==> config.mk <==
export PLATFORM = ihp-sg13g2
export DESIGN_NAME = jk_bank_sequencer
export DESIGN_NICKNAME = d
export VERILOG_FILES = /design/src/rtl/jk_bank_sequencer.sv
export SDC_FILE = /design/constraint.sdc
export NUM_CORES = 1
export LEC_CHECK = 0
export BUFFER_PORTS_ARGS = -buffer_cell sg13g2_buf_4
export CORE_AREA = 22 22 85 88
export CTS_CLUSTER_SIZE = 8
export DETAILED_ROUTE_END_ITERATION = 12
export DIE_AREA = 0 0 107 110
export GPL_ROUTABILITY_DRIVEN = 0
export HOLD_SLACK_MARGIN = 0.1
export SLEW_MARGIN = 20
export SYNTH_ARGS = -nofsm -noshare
export SYNTH_HDL_FRONTEND = slang
export SYNTH_SLANG_ARGS = --single-unit
==> constraint.sdc <==
create_clock -name Cp -period 1 [get_ports Cp]
set_input_delay 0.15 -clock Cp [delete_from_list [all_inputs] [get_ports Cp]]
set_output_delay 0.15 -clock Cp [all_outputs]
set_load 0.01 [all_outputs]
==> src/rtl/jk_bank_sequencer.sv <==
// Command-driven sequencer for a bank of WIDTH JK flip-flops.
// Turns clear/load/count-up/toggle commands into legal per-bit J/K drive using live Q feedback.
module jk_bank_sequencer #(
   parameter int WIDTH = 4
) (
   input  logic             Cp,
   input  logic             R,
   input  logic             cmd_valid,
   output logic             cmd_ready,
   input  logic [1:0]       cmd_op,
   input  logic [WIDTH-1:0] cmd_data,
   input  logic [3:0]       cmd_len,
   input  logic [WIDTH-1:0] Q,
   output logic [WIDTH-1:0] J,
   output logic [WIDTH-1:0] K,
   output logic             busy,
   output logic             done
);

   typedef enum logic [1:0] {
      IDLE = 2'd0,
      EXEC = 2'd1,
      DONE = 2'd2
   } state_t;

   localparam logic [1:0] OP_CLEAR  = 2'b00;
   localparam logic [1:0] OP_LOAD   = 2'b01;
   localparam logic [1:0] OP_COUNT  = 2'b10;
   localparam logic [1:0] OP_TOGGLE = 2'b11;

   state_t             state_r;
   state_t             state_s;
   logic [1:0]         op_r;
   logic [WIDTH-1:0]   data_r;
   logic [4:0]         rem_r;
   logic               accept_s;
   logic               last_step_s;
   logic [WIDTH-1:0]   carry_s;

   assign accept_s    = cmd_valid && (state_r == IDLE) && !R;
   // A zero-length count still spends one EXEC cycle, so rem_r == 0 also ends the command.
   assign last_step_s = (op_r != OP_COUNT) || (rem_r <= 5'd1);

   // FSM state register.
   always_ff @(posedge Cp or posedge R) begin
      if (R) begin
         state_r <= IDLE;
      end else begin
         state_r <= state_s;
      end
   end

   // Latched command fields and remaining count steps.
   always_ff @(posedge Cp or posedge R) begin
      if (R) begin
         op_r   <= 2'b00;
         data_r <= '0;
         rem_r  <= 5'd0;
      end else if (accept_s) begin
         op_r   <= cmd_op;
         data_r <= cmd_data;
         rem_r  <= {1'b0, cmd_len};
      end else if ((state_r == EXEC) && (rem_r != 5'd0)) begin
         rem_r  <= rem_r - 5'd1;
      end else begin
         rem_r  <= rem_r;
      end
   end

   // Next-state logic.
   always_comb begin
      state_s = state_r;
      case (state_r)
         IDLE: begin
            if (accept_s) begin
               state_s = EXEC;
            end else begin
               state_s = IDLE;
            end
         end
         EXEC: begin
            if (last_step_s) begin
               state_s = DONE;
            end else begin
               state_s = EXEC;
            end
         end
         DONE: begin
            state_s = IDLE;
         end
         default: begin
            state_s = IDLE;
         end
      endcase
   end

   // Ripple-carry enables for a synchronous binary increment of the bank.
   always_comb begin
      carry_s    = '0;
      carry_s[0] = 1'b1;
      for (int i = 1; i < WIDTH; i++) begin
         carry_s[i] = carry_s[i-1] & Q[i-1];
      end
   end

   // Output decode: handshake/status from state, J/K from latched op and live Q.
   always_comb begin
      cmd_ready = 1'b0;
      busy      = 1'b0;
      done      = 1'b0;
      J         = '0;
      K         = '0;
      case (state_r)
         IDLE: begin
            if (R) begin
               cmd_ready = 1'b0;
            end else begin
               cmd_ready = 1'b1;
            end
         end
         EXEC: begin
            busy = 1'b1;
            case (op_r)
               OP_CLEAR: begin
                  J = '0;
                  K = '1;
               end
               OP_LOAD: begin
                  J = data_r;
                  K = ~data_r;
               end
               OP_COUNT: begin
                  if (rem_r != 5'd0) begin
                     J = carry_s;
                     K = carry_s;
                  end else begin
                     J = '0;
                     K = '0;
                  end
               end
               OP_TOGGLE: begin
                  J = data_r;
                  K = data_r;
               end
               default: begin
                  J = '0;
                  K = '0;
               end
            endcase
         end
         DONE: begin
            busy = 1'b1;
            done = 1'b1;
         end
         default: begin
            cmd_ready = 1'b0;
         end
      endcase
   end

endmodule

# After elaboration in Yosys (flattened, before gate mapping)
# Index checks and enable logic that the tools add are counted.
# word_totals
reg_bits	13
input_bits	17
output_inout_bits	11
wordCells	40
# op_classes
n_addsub	1
order_cmp	1
eq_ne	6
muxes	14
n_bitwise	3
reduce_logical	11
# op_table
op	count
$pmux 4 s4	1
$mux 4	3
$pmux 4 s3	1
$mux 5	2
$eq 2x2->1 const B	3
$le 5x1->1 const B	1
$mux 1	5
$reduce_bool 5->1	1
$sub 5x1->5 const B	1
$eq 2x1->1 const B	2
$logic_not 2->1	2
$not 4->4	1
$pmux 2 s2	1
$reduce_or 2->1	2
$logic_and 1x1->1	3
$and 1x1->1	2
$mux 2	1
$ne 2x2->1 const B	1
$reduce_bool 2->1	1
$logic_not 1->1	1
$logic_or 1x1->1	1

# Depth between registers and ports, before layout
# Gate-level depths: netlist of run 1.
# logic_depth
depth_word	5
mapped_depth	5
depth_no_buf	4

# Worst setup path after synthesis of run 1
# Ideal clock, no wire load.
# synth_path
path_type	register -> output
startpoint	register rem_r[1]
endpoint	output K[3]
t_arrival_ps	724
t_required_ps	850
slack_ps	126
stages_incl_launch_ff	5
n_path_buf	0
cell_sequence	dfrbpq_1 -> nor4_2 -> nand2b_1 -> nand4_1 -> a221oi_1
# synth_via
elab_chain_cells	4
# synth_lines
element	line	rtl
start, declared	35	logic [4:0] rem_r;
start signal, assigned	62	rem_r <= {1'b0, cmd_len};
start signal, assigned	64	rem_r <= rem_r - 5'd1;
start signal, assigned	66	rem_r <= rem_r;
$reduce_bool 5->1	133	if (rem_r != 5'd0) begin
$mux 4	133	
$pmux 4 s4	123	case (op_r)
$mux 4	113	case (state_r)
end, declared	15	output logic [WIDTH-1:0] K,
# No other way between the ends.

# Worst setup path after layout of run 1
# layout_path
startpoint	register rem_r[3]
endpoint	output K[1]
# The elaborated chain is that of the path after synthesis.

==> flow_summary.html, run 1 <==
<table>
<tr><th>Metric</th><th>Value</th></tr>
<tr><th colspan="2">CTS</th></tr>
<tr><td>Hold bufs inserted after CTS</td><td>0</td></tr>
<tr><td>Total CTS buffers</td><td>3</td></tr>
<tr><td>Clock root buffer</td><td>sg13g2_buf_2</td></tr>
<tr><td>TritonCTS clock tree</td><td>done</td></tr>
<tr><td>Maximum root-to-sink buffer count</td><td>2</td></tr>
<tr><td>Insertion delay of the later-clocked pin in the worst-skew pair</td><td>between 0.15 and 0.2 ns</td></tr>
<tr><td>Number of H-tree levels</td><td>1</td></tr>
<tr><td>Count of clock tree sinks</td><td>13</td></tr>
<tr><td>CTS clock-pin slew for the worst setup and hold paths</td><td>0.07 ns</td></tr>
<tr><th colspan="2">Global routing</th></tr>
<tr><td>Vias in the first global route</td><td>785</td></tr>
<tr><td>Largest net degree at the start of global routing</td><td>9</td></tr>
<tr><td>First-pass GRT wire length</td><td>5.00 mm</td></tr>
<tr><td>Total global routing track utilization</td><td>under 10%</td></tr>
<tr><td>Number of antenna violations at the first check in global routing</td><td>0</td></tr>
<tr><td>GR Overflow Total</td><td>0</td></tr>
<tr><th colspan="2">Floorplan</th></tr>
<tr><td>Tap cell count</td><td>0</td></tr>
<tr><td>Count of boundary I/O pins</td><td>28</td></tr>
<tr><td>Row count</td><td>17</td></tr>
<tr><td>Die extent in y</td><td>110 um</td></tr>
<tr><td>Initial core utilization</td><td>34.5%</td></tr>
<tr><td>Die area</td><td>approximately 12,000 um2</td></tr>
<tr><td>Die Width</td><td>107 um</td></tr>
<tr><td>Standard cell core area</td><td>4040 um2</td></tr>
<tr><th colspan="2">Timing</th></tr>
<tr><td>Setup TNS</td><td>-0.714 ns</td></tr>
<tr><td>Worst Setup Slack, final</td><td>-0.108 ns</td></tr>
<tr><td>Slew headroom</td><td>91.7%</td></tr>
<tr><td>Max-fanout violation count</td><td>0</td></tr>
<tr><td>Final-report max-slew violation count</td><td>0</td></tr>
<tr><td>Final setup skew</td><td>0.00742 ns</td></tr>
<tr><td>Achievable frequency</td><td>0.902 GHz</td></tr>
<tr><td>Portion of the clock cycle consumed by the worst path in the final layout</td><td>111%</td></tr>
<tr><td>Final setup violating endpoints</td><td>8</td></tr>
<tr><td>Setup repair after global routing missed its margin</td><td>yes</td></tr>
<tr><td>Minimum period implied by the final worst setup slack</td><td>1.11 ns</td></tr>
<tr><td>Final hold violations</td><td>0</td></tr>
<tr><td>Slew @ Worst Pin</td><td>0.209 ns</td></tr>
<tr><th colspan="2">Place</th></tr>
<tr><td>Number of port buffers</td><td>26</td></tr>
<tr><td>HPWL after detailed placement</td><td>2.42 mm</td></tr>
<tr><td>Setup Slack @ Placement</td><td>0.00445 ns</td></tr>
<tr><td>Cells after DPL</td><td>approximately 120</td></tr>
<tr><th colspan="2">Finish</th></tr>
<tr><td>Most frequent cells in the layout</td><td>sg13g2_buf_4 (27), sg13g2_buf_1 (16), sg13g2_mux2_1 (9), sg13g2_buf_2 (9)</td></tr>
<tr><td>Final Instance Count excl. Fillers</td><td>128</td></tr>
<tr><td>Most common library cell in the layout ignoring fill and taps</td><td>sg13g2_buf_4</td></tr>
<tr><td>Diode count</td><td>0</td></tr>
<tr><td>Nets</td><td>around 150</td></tr>
<tr><td>Area added between synthesis and finish</td><td>45.1%</td></tr>
<tr><td>Layout cell share with drive strength beyond 1</td><td>42.2%</td></tr>
<tr><td>Fraction of the core area covered by cells at the end of the flow</td><td>approximately half</td></tr>
<tr><th colspan="2">Worst hold path</th></tr>
<tr><td>Worst hold path type</td><td>input port to flip-flop</td></tr>
<tr><td>Cell count of the worst hold path</td><td>3</td></tr>
<tr><th colspan="2">Yosys</th></tr>
<tr><td>Largest cells by area after synthesis</td><td>sg13g2_dfrbpq_1 (46%), sg13g2_mux2_1 (12%), sg13g2_o21ai_1 (4.6%)</td></tr>
<tr><td>Syn_nets</td><td>93</td></tr>
<tr><td>Register area share after synthesis</td><td>45.7%</td></tr>
<tr><td>Combined area of all synthesized cells</td><td>1390 um2</td></tr>
<tr><td>Mean instance size in the synthesized netlist</td><td>about 18 um2</td></tr>
<tr><td>Area share of the leading cell type in the synthesized netlist</td><td>45.7%</td></tr>
<tr><td>Number of unique standard cell types used by synthesis</td><td>26</td></tr>
<tr><td>Dominant cell type by area after synthesis</td><td>sg13g2_dfrbpq_1</td></tr>
<tr><td>Most used flip-flop cell after synthesis</td><td>sg13g2_dfrbpq_1</td></tr>
<tr><td>Seq cells post-synth</td><td>13</td></tr>
<tr><td>Yosys warning count</td><td>1</td></tr>
<tr><td>Number of cells produced by synthesis</td><td>76</td></tr>
<tr><th colspan="2">Route</th></tr>
<tr><td>Drt drc</td><td>0</td></tr>
<tr><td>Wl on Metal2</td><td>1.65 mm</td></tr>
<tr><td>Post-detailed-route via-to-cell ratio</td><td>slightly below 6</td></tr>
<tr><td>Via count</td><td>741</td></tr>
<tr><td>First drt pass iteration count</td><td>4</td></tr>
<tr><td>Total wire length after detailed routing</td><td>3.06 mm</td></tr>
<tr><td>Routed length per instance</td><td>23.9 um</td></tr>
<tr><td>Post-DRT Antenna Nets</td><td>0</td></tr>
<tr><td>Metal4 layer wire length in the routed design</td><td>36 um</td></tr>
<tr><td>Detailed router's first-iteration violation count</td><td>46</td></tr>
<tr><td>Routed Metal3 length</td><td>around 1.4 mm</td></tr>
<tr><th colspan="2">Setup path</th></tr>
<tr><td>Critical path cell sequence</td><td>nor4_2 &gt; nand2b_2 &gt; nand2_2 &gt; a221oi_1 &gt; buf_4</td></tr>
<tr><td>Worst setup path category</td><td>flip-flop to output pin</td></tr>
<tr><td>Count of buffering cells on the critical path with inverters included</td><td>1</td></tr>
<tr><td>Critical Path AT</td><td>0.96 ns</td></tr>
<tr><td>Kind of capture point of the worst setup path</td><td>output pin</td></tr>
<tr><td>Cell count along the critical path</td><td>5</td></tr>
<tr><td>CP delay by family, top</td><td>simple AND/OR/NAND/NOR gates</td></tr>
<tr><td>Launching element type of the critical path</td><td>flip-flop</td></tr>
<tr><td>Biggest fanout along the worst timing path</td><td>5</td></tr>
<tr><td>Depth of the worst register-to-register path</td><td>5</td></tr>
<tr><td>Worst path slowest cell</td><td>sg13g2_dfrbpq_2</td></tr>
<tr><td>Critical path's largest stage delay</td><td>0.21 ns</td></tr>
<tr><td>Worst Path Required</td><td>between 0.8 and 0.9 ns</td></tr>
<tr><th colspan="2">Status</th></tr>
<tr><td>Run status</td><td>complete, but fails checks</td></tr>
<tr><td>Violations in the final reports</td><td>setup timing</td></tr>
<tr><th colspan="2">Pwr</th></tr>
<tr><td>Overall Power</td><td>around 0.0023 W</td></tr>
<tr><td>Worst ir drop on vdd</td><td>11.6 mV</td></tr>
<tr><td>Leak</td><td>~140 nW</td></tr>
<tr><td>PwrDens</td><td>1160 nW/um2</td></tr>
<tr><th colspan="2">Flow run</th></tr>
<tr><td>Max Cap Viol</td><td>0</td></tr>
</table>
==> metal layers <==
metal | vias to the layer above | share of wire, % | track usage (%)
Metal5 | - | 0 | 0
Metal4 | 0 | 1.2 | 0
Metal3 | 14 | 45 | 5.99
Metal2 | 329 | 54 | 9.93
Metal1 | 398 | - | -
==> Yosys cell counts, types with 3 or more instances <==
master            n
sg13g2_a21oi_1    3
sg13g2_a221oi_1   4
sg13g2_dfrbpq_1  13
sg13g2_mux2_1     9
sg13g2_nand3_1    5
sg13g2_nor2_1     3
sg13g2_nor2b_1    3
sg13g2_o21ai_1    7
sg13g2_xor2_1     4
==> worst reg2reg max path, delay by kind of cell, from the launching register on <==
kind	cells	stage delay [ns]
mux	1	0.14
buf+inv	2	0.21
flops	1	0.22
simple gates	2	0.25
==> flip-flops by register name, indices dropped and copies added, names as in the netlist <==
signal / cells
data_r: 4
op_r: 2
rem_r: 5
state_r: 2
==> repair_timing <==
action,CTS,global route
setup endpoints to repair,9,11
resized for setup,4,13
setup buffers,6,3
pin swaps,6,8
==> report_power, final <==
part	switching, W	total (W)	internal (W)
clock network	0.000111	0.000174	0.0000635
registers	0.000116	0.00113	0.00101
logic	0.000449	0.00104	0.000595
==> path summary, 6_finish.rpt <==
check / start / endpoint / slack [ns]
max: rem_r[3] / K[1] / -0.11
min: cmd_len[0] / rem_r[0] / 0.15
max reg2reg: state_r[0] / rem_r[3] / 0.07
min reg2reg: data_r[0] / data_r[0] / 0.36
max in group asynchronous: R / op_r[1] / 0.54
min in group asynchronous: R / state_r[1] / 0.35
==> final cells by class <==
cell class / instances / area (um2)
clock buffers: 3 / 27.2
clock inverters: 1 / 5.44
fillers: 236 / 2020
inverters: 2 / 10.9
multi-input cells: 58 / 720
flip-flops and latches: 13 / 648
repair buffers: 51 / 610
==> cell families after synthesis <==
| group | after synthesis | synth area share, % |
|---|---|---|
| simple gates | 29 | 22.7 |
| flops | 13 | 45.7 |
| mux | 9 | 11.7 |
| compound gates | 16 | 12.2 |
| xor+xnor | 4 | 4.17 |
| buf+inv | 5 | 3.52 |
==> stage by stage <==
stage,instance area (um2),hold slack (ns)
after global routing,2020,0.137
final,2020,0.146
after global placement,1880,0.331
after detailed placement,1880,0.333
after CTS,1970,0.142
after floorplan,1390,0.264
No activity file was read; power rests on OpenSTA's default activity.
==> inputs of run 2 (changes only) <==
REMOVE_ABC_BUFFERS = 1   (was not set)
==> flow_summary.html, run 2 (synthesized netlist as in run 1, its figures left out) <==
<table>
<tr><th>Metric</th><th>Value</th></tr>
<tr><th colspan="2">Floorplan</th></tr>
<tr><td>Standard cell core area</td><td>4040 um2</td></tr>
<tr><td>Die Width</td><td>107 um</td></tr>
<tr><td>Count of boundary I/O pins</td><td>28</td></tr>
<tr><td>Initial core utilization</td><td>34.5%</td></tr>
<tr><td>Tap cell count</td><td>0</td></tr>
<tr><td>Die area</td><td>approximately 12,000 um2</td></tr>
<tr><td>Die extent in y</td><td>~110 um</td></tr>
<tr><td>Row count</td><td>17</td></tr>
<tr><th colspan="2">Timing</th></tr>
<tr><td>Minimum period implied by the final worst setup slack</td><td>around 1.2 ns</td></tr>
<tr><td>Slew headroom</td><td>92.8%</td></tr>
<tr><td>Max-fanout violation count</td><td>0</td></tr>
<tr><td>Final-report max-slew violation count</td><td>0</td></tr>
<tr><td>Setup repair after global routing missed its margin</td><td>yes</td></tr>
<tr><td>Final setup skew</td><td>roughly 0.0004 ns</td></tr>
<tr><td>Slew @ Worst Pin</td><td>0.181 ns</td></tr>
<tr><td>Achievable frequency</td><td>0.849 GHz</td></tr>
<tr><td>Final hold violations</td><td>0</td></tr>
<tr><td>Portion of the clock cycle consumed by the worst path in the final layout</td><td>118%</td></tr>
<tr><td>Final setup violating endpoints</td><td>10</td></tr>
<tr><td>Worst Setup Slack, final</td><td>-0.178 ns</td></tr>
<tr><td>Setup TNS</td><td>-1.04 ns</td></tr>
<tr><th colspan="2">Setup path</th></tr>
<tr><td>Critical path's largest stage delay</td><td>~0.21 ns</td></tr>
<tr><td>Worst path slowest cell</td><td>sg13g2_dfrbpq_2</td></tr>
<tr><td>Kind of capture point of the worst setup path</td><td>output pin</td></tr>
<tr><td>Launching element type of the critical path</td><td>flip-flop</td></tr>
<tr><td>Worst setup slack for register-to-register paths</td><td>-0.01 ns</td></tr>
<tr><td>Critical Path AT</td><td>1.03 ns</td></tr>
<tr><td>Critical path cell sequence</td><td>nor4_2 &gt; nand2b_1 &gt; buf_8 &gt; buf_1 &gt; inv_2 &gt; a221oi_1 &gt; buf_4</td></tr>
<tr><td>Worst setup path category</td><td>flip-flop to output pin</td></tr>
<tr><td>Biggest fanout along the worst timing path</td><td>5</td></tr>
<tr><td>Worst Path Required</td><td>0.85 ns</td></tr>
<tr><th colspan="2">Global routing</th></tr>
<tr><td>Total global routing track utilization</td><td>3.57%</td></tr>
<tr><td>Vias in the first global route</td><td>737</td></tr>
<tr><td>Number of antenna violations at the first check in global routing</td><td>0</td></tr>
<tr><td>GR Overflow Total</td><td>0</td></tr>
<tr><td>Largest net degree at the start of global routing</td><td>9</td></tr>
<tr><td>First-pass GRT wire length</td><td>4.55 mm</td></tr>
<tr><th colspan="2">Pwr</th></tr>
<tr><td>Leak</td><td>approximately 140 nW</td></tr>
<tr><td>Switching part of the total power</td><td>between 20 and 30%</td></tr>
<tr><td>Clock network fraction of design power</td><td>7.3%</td></tr>
<tr><td>Power dissipated by switching net loads</td><td>0.000642 W</td></tr>
<tr><td>Worst ir drop on vdd</td><td>8.05 mV</td></tr>
<tr><td>Cell internal power dissipation</td><td>0.00162 W</td></tr>
<tr><td>Flop pwr share</td><td>49.6%</td></tr>
<tr><td>PwrDens</td><td>1150 nW/um2</td></tr>
<tr><td>Logic pwr share</td><td>43.1%</td></tr>
<tr><th colspan="2">Finish</th></tr>
<tr><td>Area added between synthesis and finish</td><td>41.3%</td></tr>
<tr><td>Largest register by flop count</td><td>rem_r</td></tr>
<tr><td>Diode count</td><td>0</td></tr>
<tr><td>Most frequent cells in the layout</td><td>sg13g2_buf_4 (26), sg13g2_buf_1 (13), sg13g2_mux2_1 (9)</td></tr>
<tr><td>Most common library cell in the layout ignoring fill and taps</td><td>sg13g2_buf_4</td></tr>
<tr><td>Number of flip-flops in the largest register</td><td>5</td></tr>
<tr><td>Post-route design area</td><td>1970 um2</td></tr>
<tr><td>Fill cell total of the finished layout</td><td>approximately 230</td></tr>
<tr><td>Layout cell share with drive strength beyond 1</td><td>around 41%</td></tr>
<tr><td>FF/Latch Area</td><td>648 um2</td></tr>
<tr><td>Area used by multi-input combinational logic</td><td>711 um2</td></tr>
<tr><td>Largest registers</td><td>rem_r (5), data_r (4)</td></tr>
<tr><td>Nets</td><td>around 140</td></tr>
<tr><th colspan="2">Route</th></tr>
<tr><td>Post-detailed-route via-to-cell ratio</td><td>5.81</td></tr>
<tr><td>Routed length per instance</td><td>23.9 um</td></tr>
<tr><td>Detailed router's first-iteration violation count</td><td>86</td></tr>
<tr><td>Total wire length after detailed routing</td><td>2.94 mm</td></tr>
<tr><td>Post-DRT Antenna Nets</td><td>0</td></tr>
<tr><td>Via count</td><td>715</td></tr>
<tr><td>First drt pass iteration count</td><td>4</td></tr>
<tr><td>Drt drc</td><td>0</td></tr>
<tr><th colspan="2">CTS</th></tr>
<tr><td>Insertion delay of the later-clocked pin in the worst-skew pair</td><td>0.17 ns</td></tr>
<tr><td>Clock root buffer</td><td>sg13g2_buf_2</td></tr>
<tr><td>Number of H-tree levels</td><td>1</td></tr>
<tr><td>CTS clock-pin slew for the worst setup and hold paths</td><td>approximately 0.070 ns</td></tr>
<tr><td>Maximum root-to-sink buffer count</td><td>2</td></tr>
<tr><td>TritonCTS clock tree</td><td>done</td></tr>
<tr><td>Count of clock tree sinks</td><td>13</td></tr>
<tr><td>Total CTS buffers</td><td>3</td></tr>
<tr><th colspan="2">Status</th></tr>
<tr><td>Violations in the final reports</td><td>setup timing</td></tr>
<tr><td>Run status</td><td>complete, but fails checks</td></tr>
<tr><th colspan="2">Flow run</th></tr>
<tr><td>Max Cap Viol</td><td>0</td></tr>
<tr><th colspan="2">Place</th></tr>
<tr><td>HPWL after detailed placement</td><td>2.43 mm</td></tr>
<tr><td>Cell area reported after detailed placement</td><td>approximately 1900 um2</td></tr>
<tr><td>Number of port buffers</td><td>26</td></tr>
<tr><th colspan="2">Worst hold path</th></tr>
<tr><td>Worst hold path type</td><td>input port to flip-flop</td></tr>
</table>
-- run 2: per-stage QoR --
| step | utilization [%] | hold WS [ns] | total power [W] | cells | setup slack, ns |
|---|---|---|---|---|---|
| final | 48.7 | 0.149 | 0.00226 | 123 | -0.178 |
| after global routing | 48.7 | 0.147 | 0.00240 | 123 | -0.272 |
| after CTS | 48.3 | 0.142 | 0.00226 | 122 | -0.145 |
| after detailed placement | 46.2 | 0.325 | 0.00204 | 115 | 0.0346 |
| after global placement | 46.2 | 0.322 | 0.00201 | 115 | 0.0389 |
| after floorplan | - | 0.264 | 0.00162 | 73 | 0.0982 |
-- run 2: power groups by stage --
stage / Combinational, W / Sequential [W] / Clock, W
after CTS: 0.000976 / 0.00112 / 0.000172
final: 0.000975 / 0.00112 / 0.000166
after global routing: 0.00107 / 0.00114 / 0.000188
after floorplan: 0.000473 / 0.00115 / 0
after detailed placement: 0.000920 / 0.00112 / 0
after global placement: 0.000892 / 0.00112 / 0
-- run 2: area by class of cell --
class	instances	area share (%)
Multi-Input combinational cell	58	36.1
Clock inverter	1	0.276
Clock buffer	3	1.38
Timing Repair Buffer	46	28.7
Inverter	2	0.645
Sequential cell	13	32.9
-- run 2: critical path, delay by kind of cell, from the launching register on --
kind / cells / cell delay, ns
AO/OA/AOI/OAI: 1 / 0.08
AND/OR/NAND/NOR: 2 / 0.27
flip-flops: 1 / 0.21
buffers and inverters: 4 / 0.29
-- run 2: worst paths after layout --
kind	start	cells past startpoint	end
setup / recovery	rem_r[3]	7	K[0]
hold / removal	cmd_len[0]	3	rem_r[0]
setup reg to reg	state_r[1]	5	rem_r[1]
hold reg to reg	op_r[1]	1	op_r[1]
max in group asynchronous	R	3	op_r[0]
min in group asynchronous	R	2	state_r[0]
-- run 2: routing by layer --
layer	routed length, um	vias to the layer above	GRT usage (%)
Metal4	63	0	0
Metal3	1180	24	5.00
Metal5	0	-	0
Metal1	-	386	-
Metal2	1690	305	9.80
-- run 2: what timing repair did --
action | in CTS | in global routing
endpoints found under the setup margin | 9 | 12
resized for setup | 7 | 5
setup buffers | 4 | 1
pin swaps | 12 | 3
hold buffers | 0 | 0
